**config.mk**
```make
export PLATFORM = ihp-sg13g2
export DESIGN_NAME = ps2_host_tx_flat
export DESIGN_NICKNAME = d
export VERILOG_FILES = /design/src/rtl/ps2_pkg.sv /design/src/rtl/ps2_host_tx_if.sv /design/src/rtl/ps2_line_sync.sv /design/src/rtl/ps2_host_tx.sv /design/src/flat_wrapper.sv
export SDC_FILE = /design/constraint.sdc
export NUM_CORES = 1
export LEC_CHECK = 0
export BUFFER_PORTS_ARGS = -buffer_cell sg13g2_buf_2
export CORE_MARGIN = 24
export CORE_UTILIZATION = 60
export CTS_BUF_LIST = sg13g2_buf_8
export DETAILED_ROUTE_END_ITERATION = 12
export HOLD_SLACK_MARGIN = 0.08
export PLACE_DENSITY = 0.93
export SLEW_MARGIN = 10
export SYNTH_ARGS = -nofsm -noshare
export SYNTH_HDL_FRONTEND = slang
export SYNTH_SLANG_ARGS = --single-unit
```
**constraint.sdc**
```tcl
create_clock -name csi_clk -period 2.9 [get_ports csi_clk]
set_clock_uncertainty 0.05 [all_clocks]
set_input_delay 0.29 -clock csi_clk [delete_from_list [all_inputs] [get_ports csi_clk]]
set_output_delay 0.29 -clock csi_clk [all_outputs]
set_load 0.02 [all_outputs]
```
**src/rtl/ps2_pkg.sv**
```systemverilog
// Shared definitions for the PS/2 host transmitter: FSM encoding, register map,
// status bit positions and frame length.
package ps2_pkg;

   typedef enum logic [2:0] {
      ST_IDLE,
      ST_INHIBIT,
      ST_REQ,
      ST_SHIFT,
      ST_ACK,
      ST_WAITIDLE
   } state_e;

   localparam logic ADDR_TXDATA = 1'b0;
   localparam logic ADDR_CTRL   = 1'b1;

   localparam int STAT_BUSY   = 0;
   localparam int STAT_DONE   = 1;
   localparam int STAT_ACKERR = 2;
   localparam int STAT_TMO    = 3;
   localparam int STAT_OVR    = 4;
   localparam int STAT_IE     = 7;

   // data[7:0], odd parity, stop
   localparam int FRAME_LEN = 10;

endpackage

```
**src/rtl/ps2_host_tx_if.sv**
```systemverilog
// Avalon-MM slave s1 register port plus its level interrupt.
interface ps2_host_tx_if;
   logic       avs_s1_address;
   logic       avs_s1_read;
   logic       avs_s1_write;
   logic [7:0] avs_s1_writedata;
   logic [7:0] avs_s1_readdata;
   logic       ins_irq0_irq;

   modport master (
      output avs_s1_address, avs_s1_read, avs_s1_write, avs_s1_writedata,
      input  avs_s1_readdata, ins_irq0_irq
   );

   modport slave (
      input  avs_s1_address, avs_s1_read, avs_s1_write, avs_s1_writedata,
      output avs_s1_readdata, ins_irq0_irq
   );
endinterface

```
**src/rtl/ps2_line_sync.sv**
```systemverilog
// PS/2 pad synchronizer with kc falling-edge detect. Defining
// PS2_TX_GLITCH_FILTER_EN adds a 4-sample majority-free debounce on kc.
module ps2_line_sync (
   input  logic clk_i,
   input  logic rst_i,
   input  logic kc_i,
   input  logic kd_i,
   output logic kc_o,
   output logic kd_o,
   output logic kc_fall_o
);
   logic [1:0] kc_sq, kd_sq;
   logic       kc_prev_q;
   logic       kc_f;

   // Lines idle high, so sync stages come out of reset high to avoid a false edge.
   always_ff @(posedge clk_i or posedge rst_i) begin
      if (rst_i) begin
         kc_sq <= 2'b11;
         kd_sq <= 2'b11;
      end else begin
         kc_sq <= {kc_sq[0], kc_i};
         kd_sq <= {kd_sq[0], kd_i};
      end
   end

`ifdef PS2_TX_GLITCH_FILTER_EN
   logic [2:0] hist_q;
   logic       filt_q;
   logic [3:0] win;

   // Current sample plus the last three: the output follows on the 4th equal sample.
   assign win  = {hist_q, kc_sq[1]};
   assign kc_f = (&win) ? 1'b1 : ((~|win) ? 1'b0 : filt_q);

   always_ff @(posedge clk_i or posedge rst_i) begin
      if (rst_i) begin
         hist_q <= 3'b111;
         filt_q <= 1'b1;
      end else begin
         hist_q <= {hist_q[1:0], kc_sq[1]};
         filt_q <= kc_f;
      end
   end
`else
   assign kc_f = kc_sq[1];
`endif

   always_ff @(posedge clk_i or posedge rst_i) begin
      if (rst_i) kc_prev_q <= 1'b1;
      else       kc_prev_q <= kc_f;
   end

   assign kc_o      = kc_f;
   assign kd_o      = kd_sq[1];
   assign kc_fall_o = kc_prev_q & ~kc_f;
endmodule

```
**src/rtl/ps2_host_tx.sv**
```systemverilog
// PS/2 host-to-device transmitter: request-to-send, 10-bit frame shift, ACK check.
// Optional kc debounce via PS2_TX_GLITCH_FILTER_EN (in ps2_line_sync).
module ps2_host_tx
   import ps2_pkg::*;
#(
   parameter int INHIBIT_CYCLES = 5000,
   parameter int TIMEOUT_CYCLES = 750000
) (
   input  logic         csi_clk,
   input  logic         csi_reset,
   ps2_host_tx_if.slave s1,
   input  logic         coe_kc,
   input  logic         coe_kd,
   output logic         coe_kc_oe,
   output logic         coe_kd_oe
);
   localparam int CNT_MAX = (INHIBIT_CYCLES > TIMEOUT_CYCLES) ? INHIBIT_CYCLES : TIMEOUT_CYCLES;
   localparam int CW      = $clog2(CNT_MAX + 1);

   state_e               state_q;
   logic [CW-1:0]        cnt_q;
   logic [3:0]           bitcnt_q;
   logic [7:0]           tx_q, rdata_q;
   logic                 par_q, ie_q, done_q, ackerr_q, tmo_q, ovr_q, irq_q;
   logic                 kc_oe_q, kd_oe_q;
   logic                 kc_s, kd_s, kc_fall;
   logic [FRAME_LEN-1:0] frame;
   logic [7:0]           status;
   logic                 wr_data, wr_ctrl, abort;

   ps2_line_sync u_sync (
      .clk_i     (csi_clk),
      .rst_i     (csi_reset),
      .kc_i      (coe_kc),
      .kd_i      (coe_kd),
      .kc_o      (kc_s),
      .kd_o      (kd_s),
      .kc_fall_o (kc_fall)
   );

   assign frame   = {1'b1, par_q, tx_q};
   assign wr_data = s1.avs_s1_write && (s1.avs_s1_address == ADDR_TXDATA);
   assign wr_ctrl = s1.avs_s1_write && (s1.avs_s1_address == ADDR_CTRL);

   always_comb begin
      status              = '0;
      status[STAT_BUSY]   = (state_q != ST_IDLE);
      status[STAT_DONE]   = done_q;
      status[STAT_ACKERR] = ackerr_q;
      status[STAT_TMO]    = tmo_q;
      status[STAT_OVR]    = ovr_q;
      status[STAT_IE]     = ie_q;
   end

   // A timeout only fires if the awaited event did not arrive in the same cycle.
   always_comb begin
      abort = 1'b0;
      if (cnt_q == CW'(TIMEOUT_CYCLES - 1)) begin
         unique case (state_q)
            ST_SHIFT, ST_ACK: abort = !kc_fall;
            ST_WAITIDLE:      abort = !(kc_s && kd_s);
            default:          abort = 1'b0;
         endcase
      end
   end

   always_ff @(posedge csi_clk or posedge csi_reset) begin
      if (csi_reset) begin
         state_q  <= ST_IDLE;
         cnt_q    <= '0;
         bitcnt_q <= '0;
         tx_q     <= '0;
         par_q    <= 1'b0;
         rdata_q  <= '0;
         ie_q     <= 1'b0;
         done_q   <= 1'b0;
         ackerr_q <= 1'b0;
         tmo_q    <= 1'b0;
         ovr_q    <= 1'b0;
         irq_q    <= 1'b0;
         kc_oe_q  <= 1'b0;
         kd_oe_q  <= 1'b0;
      end else begin
         irq_q <= ie_q & (done_q | ackerr_q | tmo_q);

         if (s1.avs_s1_read)
            rdata_q <= (s1.avs_s1_address == ADDR_CTRL) ? status : tx_q;

         // Clears come first so any flag set later in this block wins.
         if (wr_ctrl) begin
            ie_q <= s1.avs_s1_writedata[7];
            if (s1.avs_s1_writedata[0]) begin
               done_q   <= 1'b0;
               ackerr_q <= 1'b0;
               tmo_q    <= 1'b0;
               ovr_q    <= 1'b0;
            end
         end

         if (wr_data && state_q != ST_IDLE) ovr_q <= 1'b1;

         unique case (state_q)
            ST_IDLE: begin
               if (wr_data) begin
                  tx_q     <= s1.avs_s1_writedata;
                  par_q    <= ~^s1.avs_s1_writedata;
                  done_q   <= 1'b0;
                  ackerr_q <= 1'b0;
                  tmo_q    <= 1'b0;
                  cnt_q    <= '0;
                  kc_oe_q  <= 1'b1;
                  state_q  <= ST_INHIBIT;
               end
            end
            ST_INHIBIT: begin
               if (cnt_q == CW'(INHIBIT_CYCLES - 1)) begin
                  cnt_q   <= '0;
                  kd_oe_q <= 1'b1;
                  state_q <= ST_REQ;
               end else begin
                  cnt_q <= cnt_q + CW'(1);
               end
            end
            ST_REQ: begin
               kc_oe_q  <= 1'b0;
               bitcnt_q <= '0;
               cnt_q    <= '0;
               state_q  <= ST_SHIFT;
            end
            ST_SHIFT: begin
               if (kc_fall) begin
                  cnt_q   <= '0;
                  kd_oe_q <= ~frame[bitcnt_q];
                  if (bitcnt_q == 4'(FRAME_LEN - 1)) state_q  <= ST_ACK;
                  else                               bitcnt_q <= bitcnt_q + 4'd1;
               end else begin
                  cnt_q <= cnt_q + CW'(1);
               end
            end
            ST_ACK: begin
               if (kc_fall) begin
                  cnt_q   <= '0;
                  if (kd_s) ackerr_q <= 1'b1;
                  state_q <= ST_WAITIDLE;
               end else begin
                  cnt_q <= cnt_q + CW'(1);
               end
            end
            ST_WAITIDLE: begin
               if (kc_s && kd_s) begin
                  if (!ackerr_q) done_q <= 1'b1;
                  state_q <= ST_IDLE;
               end else begin
                  cnt_q <= cnt_q + CW'(1);
               end
            end
            default: state_q <= ST_IDLE;
         endcase

         if (abort) begin
            tmo_q   <= 1'b1;
            kc_oe_q <= 1'b0;
            kd_oe_q <= 1'b0;
            state_q <= ST_IDLE;
         end
      end
   end

   assign coe_kc_oe          = kc_oe_q;
   assign coe_kd_oe          = kd_oe_q;
   assign s1.avs_s1_readdata = rdata_q;
   assign s1.ins_irq0_irq    = irq_q;
endmodule

```
**src/flat_wrapper.sv**
```systemverilog
// flat-port wrapper written by rule: the top's interface ports become plain ports
module ps2_host_tx_flat import ps2_pkg::*;
#(
   parameter int INHIBIT_CYCLES = 5000,
   parameter int TIMEOUT_CYCLES = 750000
)
  (csi_clk, csi_reset, coe_kc, coe_kd, coe_kc_oe, coe_kd_oe, s1_avs_s1_address, s1_avs_s1_read, s1_avs_s1_write, s1_avs_s1_writedata, s1_avs_s1_readdata, s1_ins_irq0_irq);
  ps2_host_tx_if s1_i ();
  input  logic csi_clk;
  input  logic csi_reset;
  input  logic coe_kc;
  input  logic coe_kd;
  output logic coe_kc_oe;
  output logic coe_kd_oe;
  input wire logic [$bits(s1_i.avs_s1_address)-1:0] s1_avs_s1_address;
  input wire logic [$bits(s1_i.avs_s1_read)-1:0] s1_avs_s1_read;
  input wire logic [$bits(s1_i.avs_s1_write)-1:0] s1_avs_s1_write;
  input wire logic [$bits(s1_i.avs_s1_writedata)-1:0] s1_avs_s1_writedata;
  output wire logic [$bits(s1_i.avs_s1_readdata)-1:0] s1_avs_s1_readdata;
  output wire logic [$bits(s1_i.ins_irq0_irq)-1:0] s1_ins_irq0_irq;
  assign s1_i.avs_s1_address = s1_avs_s1_address;
  assign s1_i.avs_s1_read = s1_avs_s1_read;
  assign s1_i.avs_s1_write = s1_avs_s1_write;
  assign s1_i.avs_s1_writedata = s1_avs_s1_writedata;
  assign s1_avs_s1_readdata = s1_i.avs_s1_readdata;
  assign s1_ins_irq0_irq = s1_i.ins_irq0_irq;
  ps2_host_tx #(.INHIBIT_CYCLES(INHIBIT_CYCLES), .TIMEOUT_CYCLES(TIMEOUT_CYCLES)) u_core (.csi_clk(csi_clk), .csi_reset(csi_reset), .s1(s1_i), .coe_kc(coe_kc), .coe_kd(coe_kd), .coe_kc_oe(coe_kc_oe), .coe_kd_oe(coe_kd_oe));
endmodule
```
==> summary.md, run 1 <==
| Metric | Value |
|---|---|
| Ordered cell list for the critical path | inv_1 -> o21ai_1 -> a221oi_1 -> nand4_1 -> xor2_1 -> nor2_1 |
| Pwr dens | roughly 290 nW/um^2 |
| Gr usage total | 0.0721 |
| Largest net degree at the start of global routing | 17 |
| Core Area | 8580 sq um |
| Vias in the first global route | 2531 |
| Number of buffers created by CTS | 17 |
| Post-CTS setup repair buffer count | 0 |
| Number of port buffers | 25 |
| Status | finished, violations left |
| Metal4 routed WL | 587 um |
| Area Overhead vs Synth | 13.2% |
| Post-DP HPWL | 7430 um |
| Die H | 143 um |
| Failing checks | fanout limit |
| TritonCTS Sinks | 57 |
| Total power | 1800 uW |
| First-pass iteration count of the detailed router | 4 |
| Number of I/O pins | 26 |
| Placement-stage worst setup slack | 1.35 ns |
| Synth Instances | 314 |
| Yosys top cell by area | dfrbpq_1 |
| Share of layout cells above drive strength 1 | 0.124 |
| CTS Buffer Depth | 2 |
| Routed Wire Length | 10000 um |
| Slowest-stage cell, CP | a221oi_1 |
| Reg-to-reg endpoint | u_core.cnt_q[11] |
| Worst Path Max Fanout | 8 |
| Register bit total from synthesis | 57 |
| Hold path start | coe_kd |
| FMAX | 618 MHz |
| Count of pins over their slew limit | 0 |
| Hold-critical path depth | 2 |
| Reg2reg setup slack | 1.28 ns |
| Commonest cells after routing, fill and taps aside | dfrbpq_1 (57), nor2_1 (34), nand2_1 (29), a21oi_1 (25), buf_2 (25) |
| Syn nets | 329 |
| Final core occ | 0.714 |
| Core Rows | 24 |
| Main synth FF type | dfrbpq_1 |
| Avg WL per Cell | 26.9 um |
| CTS tree | done |
| Post-DRT Antenna Nets | 0 |
| Starting Density | 0.631 |
| CP Capture Type | flop |
| Worst r2r path cells | 6 |
| Setup violations, final | 0 |
| Die width | around 140 um |
| Endpoints failing hold | 0 |
| Clk Latency, worst-skew pair | 0.22 ns |
| MaxCap Viol Count | 0 |
| Worst vdd ir | 0.00195 V |
| Metal2 wire length | roughly 5100 um |
| Synth Warn # | 1 |
| Clk pin slew, worst setup/hold paths | 0.03 ns |
| Initial antenna violation count | 0 |
| Worst setup SP type | flop |
| Top-area cell type share of the netlist area | 0.516 |
| Fill cell count | 351 |
| Crit path largest cell delay | 0.42 ns |
| Total grt overflow | 0 |
| GPL Wtd Cong | 0.477 |
| Fin crit share | 0.558 |
| Critical path class | flop to flop |
| Remaining DRCs | 0 |
| Cts hold-fix bufs | 0 |
| Max-fanout violation count | 1 |
| Worst Hold Path EP | u_core.u_sync.kd_sq[0] |
| DR WL Metal3 | 4310 um |
| Setup tns final | 0 ns |
| Final WS setup | 1.28 ns |
| First-pass GRT wire length | 16200 um |
| Vias/cell | 6.86 |
| Initial DRC count | 202 |
| RSZ-0062 raised after global routing | no |
| Worst min-delay path category | input port to flop |
| Tap cells | 0 |
| Ant diodes | 0 |
| Reg2reg start | u_core.state_q[0] |
| H-tree levels | 4 |
| Post-Synthesis Cell Area | 5420 sq um |
| Leak | 0.199 uW |
| Post-Layout Cell Count | 372 |
| Nets | 382 |
| DR vias | 2553 |
| Placed Cells incl. Taps | 348 |
| Die footprint | 20500 sq um |
| Avg Cell Area, Syn | 17.2 sq um |
| Largest cells by area after synthesis | dfrbpq_1 (52%), nor2_1 (4.6%), xor2_1 (4.3%), a21oi_1 (4.2%), mux2_1 (4.0%) |
| Sequential fraction of the synthesis area | 0.516 |
| Slew headroom | 0.807 |
| Crit path required time | a little under 3 ns |
| Root buf cell | buf_8 |
| # resized after CTS | 0 |
| Most common cell after layout, fill and taps aside | dfrbpq_1 |
| Arrival time worst endpoint | 1.67 ns |
| Synth unique cells | 31 |
| Worst slew pin tran | 0.483 ns |
| Fin crit period | 1.62 ns |
==> kinds of logic (layout without fill, tap and decap cells) <==
| logic type | count (synthesis) | in the layout | synth area share |
|---|---|---|---|
| AOI/OAI and AO/OA | 58 | 58 | 0.106 |
| xor gates and xnor gates | 25 | 25 | 0.0670 |
| buffers and inverters | 23 | 81 | 0.0302 |
| DFF | 57 | 57 | 0.516 |
| muxes | 14 | 14 | 0.0543 |
| and+or+nand+nor | 137 | 137 | 0.227 |
==> worst max path at each step <==
stage	start	end	slack, ns	cells past startpoint
finish	u_core.state_q[0]	u_core.cnt_q[11]	1.28	6
CTS	u_core.state_q[0]	u_core.cnt_q[11]	1.30	6
detailed placement	u_core.state_q[0]	u_core.cnt_q[11]	1.35	6
floorplan	csi_reset	u_core.ackerr_q	1.35	1
global route	u_core.state_q[0]	u_core.cnt_q[11]	1.16	6
global placement	u_core.state_q[0]	u_core.cnt_q[19]	1.42	7
==> final cells by class <==
type	count	area [sq um]	share of cell area
Multi-Input combinational cell	234	2460	0.401
Clock buffer	17	401	0.0654
Inverter	12	65.3	0.0107
Timing Repair Buffer	45	372	0.0607
Sequential cell	57	2790	0.456
Clock inverter	7	38.1	0.00622
==> state kept, by name, summed over array words and instances (netlist names) <==
name,cells
u_core.cnt_q,20
u_core.s1.avs_s1_readdata,8
u_core.tx_q,8
u_core.bitcnt_q,4
u_core.state_q,3
u_core.u_sync.kc_sq,2
u_core.u_sync.kd_sq,2
u_core.ackerr_q,1
u_core.coe_kc_oe,1
u_core.coe_kd_oe,1
u_core.done_q,1
u_core.ie_q,1
u_core.ovr_q,1
u_core.par_q,1
u_core.s1.ins_irq0_irq,1
u_core.tmo_q,1
u_core.u_sync.kc_prev_q,1
==> per-stage QoR <==
step                      cell area (sq um)  hold WS (ns)
after global placement                 5690         0.134
after floorplan                        5420         0.134
after detailed placement               5690         0.134
after global routing                   6130         0.115
final                                  6130         0.126
after CTS                              6130         0.117
==> worst max-delay path, delay by kind of cell, from the launching register on <==
family / cells / cell delay (ns)
flops: 1 / 0.25
xor+xnor: 1 / 0.15
simple gates: 2 / 0.30
buf+inv: 1 / 0.19
compound gates: 2 / 0.55
==> cell usage after synthesis, drive strengths merged, types with 6 or more instances <==
cell type  instances
xor2              16
o21ai             21
nand2             29
xnor2              9
nor2b             12
nand4             10
inv               12
nor2              34
mux2              12
and2               7
nand3             15
dfrbpq            57
buf               11
a21oi             25
nor4               9
nand2b             6
==> report_power, final <==
part | internal (uW) | switching, uW | total, uW
sequential | 1060 | 4.99 | 1070
combinational | 25.3 | 37.5 | 62.8
clock | 432 | 235 | 667
total | 1520 | 277 | 1800
==> metal layers <==
metal   share of wire  track usage
Metal5         0.0010            0
Metal4          0.059      0.00184
Metal3           0.43        0.110
Metal2           0.51        0.186
Power figures use the tool's default switching activity.
==> inputs of run 2 (changes only) <==
clock period = 1.5 ns   (was 2.9 ns; I/O delays follow)
==> summary.md, run 2 (synthesized netlist as in run 1, its figures left out) <==
| Metric | Value |
|---|---|
| Status | finished, violations left |
| Failing checks | fanout limit |
| Tap cells | 0 |
| Post-DRT Antenna Nets | 0 |
| Slowest-stage cell, CP | nor4_2 |
| Largest net degree at the start of global routing | 17 |
| GPL Wtd Cong | 0.494 |
| First-pass GRT wire length | 16400 um |
| Metal4 routed WL | 656 um |
| Starting Density | 0.631 |
| Endpoints failing hold | 0 |
| CTS Buffer Depth | 2 |
| Commonest cells after routing, fill and taps aside | dfrbpq_1 (57), buf_1 (37), nor2_1 (34), nand2_1 (29), buf_2 (29) |
| Worst Hold Path EP | u_core.s1.avs_s1_readdata[4] |
| Leak | approximately 0.18 uW |
| Clk pin slew, worst setup/hold paths | around 0.030 ns |
| Hold-critical path depth | 2 |
| Worst Path Max Fanout | 5 |
| Initial DRC count | 296 |
| First-pass iteration count of the detailed router | 4 |
| Vias/cell | 6.69 |
| Max-fanout violation count | 1 |
| Vias in the first global route | between 2000 and 3000 |
| Worst vdd ir | between 0.006 and 0.007 V |
| Fill cell count | between 300 and 400 |
| DR WL Metal3 | 4250 um |
| Crit path required time | around 1.6 ns |
| Arrival time worst endpoint | 1.52 ns |
| Reg2reg setup slack | ~0.038 ns |
| Pwr dens | roughly 550 nW/um^2 |
| CP Capture Type | flop |
| Setup violations, final | 0 |
| Placement-stage worst setup slack | between 0.05 and 0.06 ns |
| Remaining DRCs | 0 |
| MaxCap Viol Count | 0 |
| Crit path largest cell delay | around 0.23 ns |
| Share of layout cells above drive strength 1 | 0.128 |
| Core Area | 8580 sq um |
| Post-DP HPWL | between 7000 and 8000 um |
| Final core occ | 0.748 |
| Fin crit period | 1.46 ns |
| Final WS setup | 0.0382 ns |
| Total grt overflow | 0 |
| Reg with most FFs | u_core.cnt_q |
| Reg2reg start | u_core.cnt_q[7] |
| Slew headroom | 0.886 |
| Metal2 wire length | roughly 5500 um |
| Worst r2r path cells | 7 |
| Top delay family on crit path | simple AND/OR/NAND/NOR gates |
| FF/Latch Area | 2790 sq um |
| Avg WL per Cell | approximately 26 um |
| Worst min-delay path category | input port to flop |
| Ordered cell list for the critical path | nand3_1 -> nor4_2 -> and4_1 -> a221oi_1 -> o21ai_1 -> buf_2 -> nor2_1 |
| Number of port buffers | 25 |
| Hold path start | s1_avs_s1_read |
| Routed Wire Length | about 10000 um |
| H-tree levels | 4 |
| Largest register FFs | 20 |
| Die H | 143 um |
| Footprint of the multi-input gates | 2470 sq um |
| Core Rows | 24 |
| Number of buffers created by CTS | 17 |
| Nets | 410 |
| Reg-to-reg endpoint | u_core.cnt_q[3] |
| Number of I/O pins | 26 |
| Setup tns final | 0 ns |
| Area Overhead vs Synth | 18.4% |
| Fin crit share | 0.975 |
| CTS tree | done |
| Ant diodes | 0 |
| Critical path class | flop to flop |
| Die width | approximately 140 um |
| Initial antenna violation count | 0 |
| Worst setup SP type | flop |
| Root buf cell | buf_8 |
| Most common cell after layout, fill and taps aside | dfrbpq_1 |
| DR vias | 2675 |
| TritonCTS Sinks | 57 |
| Worst hold margin | 0.0908 ns |
| Gr usage total | 0.0726 |
| Top Layer Used | Metal5 |
| Count of pins over their slew limit | 0 |
| Clk Latency, worst-skew pair | 0.23 ns |
| Crit path buf inv count | 1 |
| FMAX | ~680 MHz |
| Die footprint | 20500 sq um |
| Total power | 3500 uW |
| Worst slew pin tran | 0.287 ns |
## run 2: cell types whose count changed in the layout (fill, tap and decap cells not counted)
cell	delta
buf_1	+17
nor4_1	-1
dlygate4sd3_1	+7
buf_2	+4
nor4_2	+1
## run 2: how the worst max path moves through the flow
stage               startpoint                end  slack [ns]  cells past startpoint
6_report       u_core.cnt_q[7]    u_core.cnt_q[3]        0.04                      7
3_3_place_gp   u_core.cnt_q[3]  u_core.state_q[0]        0.13                      6
2_1_floorplan        csi_reset    u_core.ackerr_q        0.09                      1
4_1_cts        u_core.cnt_q[4]    u_core.cnt_q[8]        0.04                      6
3_5_place_dp   u_core.cnt_q[4]    u_core.cnt_q[7]        0.06                      6
5_1_grt        u_core.cnt_q[7]    u_core.cnt_q[8]       -0.08                      7
## run 2: report_power, final
group,switching (uW),internal [uW]
clock network,467,836
logic,75.0,60.0
registers,8.90,2060
total,551,2950
## run 2: metal layers
metal | global-route usage | up-vias
Metal5 | 0 | -
Metal4 | 0.00207 | 2
Metal3 | 0.112 | 129
Metal2 | 0.185 | 1229
Metal1 | - | 1315
## run 2: stage by stage
stage / std cells / cell area, sq um
after floorplan: 314 / 5420
after global placement: 364 / 5810
after detailed placement: 364 / 5810
after CTS: 392 / 6310
after global routing: 400 / 6410
final: 400 / 6410
## run 2: area by class of cell
class	count	area share
Clock buffer	17	0.0625
Clock inverter	7	0.00594
Inverter	12	0.0102
Multi-Input combinational cell	234	0.385
Sequential cell	57	0.435
Timing Repair Buffer	73	0.101
## run 2: repair_timing
item / CTS / global route
setup buffers: 0 / 5
setup endpoints to repair: 0 / 10
endpoints found under the hold margin: 5 / 3
hold buffers: 4 / 3
gates resized for setup: 0 / 1
==> inputs of run 3 (changes only) <==
HOLD_SLACK_MARGIN = not set   (was 0.08)
MAX_ROUTING_LAYER = Metal4   (was not set)
==> summary.md, run 3 (synthesized netlist as in run 1, its figures left out) <==
| Metric | Value |
|---|---|
| Status | finished, violations left |
| Failing checks | fanout limit |
| Avg WL per Cell | 26.3 um |
| FMAX | roughly 700 MHz |
| Die width | roughly 140 um |
| TritonCTS Sinks | 57 |
| Most common cell after layout, fill and taps aside | dfrbpq_1 |
| Pwr dens | 551 nW/um^2 |
| Area Overhead vs Synth | 16.9% |
| Initial DRC count | just under 300 |
| CTS tree | done |
| Total grt overflow | 0 |
| Worst slew pin tran | 0.283 ns |
| Core Rows | 24 |
| Core Area | 8580 sq um |
| Root buf cell | buf_8 |
| Ant diodes | 0 |
| Endpoints failing hold | 0 |
| Grt peak-use layer | Metal2 |
| Post-DRT Antenna Nets | 0 |
| Initial antenna violation count | 0 |
| Placed Cells incl. Taps | 364 |
| Crit path required time | 1.56 ns |
| CP Capture Type | flop |
| Reg with most FFs | u_core.cnt_q |
| Gr usage total | 0.100 |
| Die footprint | 20500 sq um |
| Largest register FFs | 20 |
| Share of layout cells above drive strength 1 | 0.129 |
| Vias in the first global route | 2644 |
| P_int | 2940 uW |
| GR Layer Usage Metal3 | 0.112 |
| Critical path class | flop to flop |
| Max-fanout violation count | 1 |
| Worst setup SP type | flop |
| Starting Density | 0.631 |
| Number of port buffers | 25 |
| Worst vdd ir | roughly 0.0065 V |
| Crit path from | u_core.cnt_q[7] |
| Slew headroom | 0.887 |
| Die H | between 100 and 150 um |
| CTS Buffer Depth | 2 |
| Arrival time worst endpoint | 1.49 ns |
| Nets | 405 |
| Post-Layout Cell Count | 395 |
| Leak | between 0.15 and 0.2 uW |
| DP Area | between 5000 and 6000 sq um |
| Remaining DRCs | 0 |
| Fin crit period | ~1.4 ns |
| Worst hold margin | 0.0781 ns |
| DR vias | 2654 |
| Sequential share of power | 0.591 |
| Sw frac | 0.156 |
| Post-DP HPWL | 7450 um |
| Number of I/O pins | 26 |
| Clk pwr share | 0.372 |
| Reg2reg start | u_core.cnt_q[7] |
| Comb pwr share | 0.036 |
| Worst Path Max Fanout | 5 |
| H-tree levels | 4 |
| Worst min-delay path category | input port to flop |
| Vias/cell | 6.72 |
| First-pass GRT wire length | 16300 um |
| GR Util Metal4 | 0.00207 |
| First-pass iteration count of the detailed router | 4 |
| Number of buffers created by CTS | 17 |
| Metal2 Resource Use GR | 0.182 |
| Hold path start | s1_avs_s1_writedata[4] |
| Clk Latency, worst-skew pair | 0.23 ns |
| Largest net degree at the start of global routing | 17 |
| Tap cells | 0 |
| Fill cell count | 351 |
| Fin area | about 6300 sq um |
| Fin crit share | 0.955 |
| P_sw | 546 uW |
| Setup violations, final | 0 |
| Commonest cells after routing, fill and taps aside | dfrbpq_1 (57), buf_1 (37), nor2_1 (34), nand2_1 (29), buf_2 (29) |
| GPL Wtd Cong | roughly 0.61 |
| MaxCap Viol Count | 0 |
| Routed Wire Length | 10400 um |
| Count of pins over their slew limit | 0 |
| Clk pin slew, worst setup/hold paths | 0.03 ns |
-- run 3: power groups by stage --
stage          clock network (uW)  logic, uW  registers (uW)
3_5_place_dp                    0        123            2080
4_1_cts                      1300        128            2060
2_1_floorplan                   0       62.3            2090
3_3_place_gp                    0        118            2080
6_report                     1300        127            2060
5_1_grt                      1380        139            2070
-- run 3: layout make-up --
cell class | instances | area [sq um] | share of cell area
Clock buffer | 17 | 401 | 0.0633
Clock inverter | 7 | 38.1 | 0.00602
Inverter | 12 | 65.3 | 0.0103
Multi-Input combinational cell | 234 | 2470 | 0.390
Sequential cell | 57 | 2790 | 0.441
Timing Repair Buffer | 68 | 564 | 0.0891
-- run 3: critical path: stages (launching register included) --
cell,delay (ns)
dfrbpq_1,0.22
nand3_1,0.17
nor4_2,0.23
and4_1,0.20
a221oi_1,0.10
o21ai_1,0.15
buf_2,0.14
nor2_1,0.05
-- run 3: final timing paths --
path                                                 to  slack, ns  cells after the start
setup / recovery                        u_core.cnt_q[8]       0.07                      7
setup reg to reg                        u_core.cnt_q[8]       0.07                      7
min in group asynchronous                u_core.tx_q[2]       0.11                      2
hold reg to reg                  u_core.u_sync.kd_sq[1]       0.15                      0
max in group asynchronous  u_core.s1.avs_s1_readdata[7]       0.77                      4
hold / removal                           u_core.tx_q[4]       0.08                      2
-- run 3: metal layers --
metal / share of wire / up-vias / routed length (um)
Metal1: - / 1305 / -
Metal3: 0.41 / 125 / 4280
Metal2: 0.53 / 1224 / 5490
Metal5: 0 / - / 0
Metal4: 0.061 / 0 / 630
-- run 3: metrics by stage --
| step | power (uW) | TNS [ns] | setup WS, ns | utilization |
|---|---|---|---|---|
| 5_1_grt | 3590 | -0.377 | -0.0840 | 0.738 |
| 2_1_floorplan | 2150 | 0 | 0.0929 | - |
| 3_5_place_dp | 2200 | 0 | 0.0593 | 0.677 |
| 6_report | 3490 | 0 | 0.0674 | 0.738 |
| 3_3_place_gp | 2200 | 0 | 0.126 | 0.677 |
| 4_1_cts | 3490 | 0 | 0.0397 | 0.732 |
-- run 3: repair_timing --
| action | CTS | global route |
|---|---|---|
| endpoints found under the setup margin | 0 | 10 |
| resized for setup | 0 | 1 |
| setup buffers | 0 | 5 |
| hold buffers | 2 | 0 |
| hold endpoints to repair | 2 | 0 |
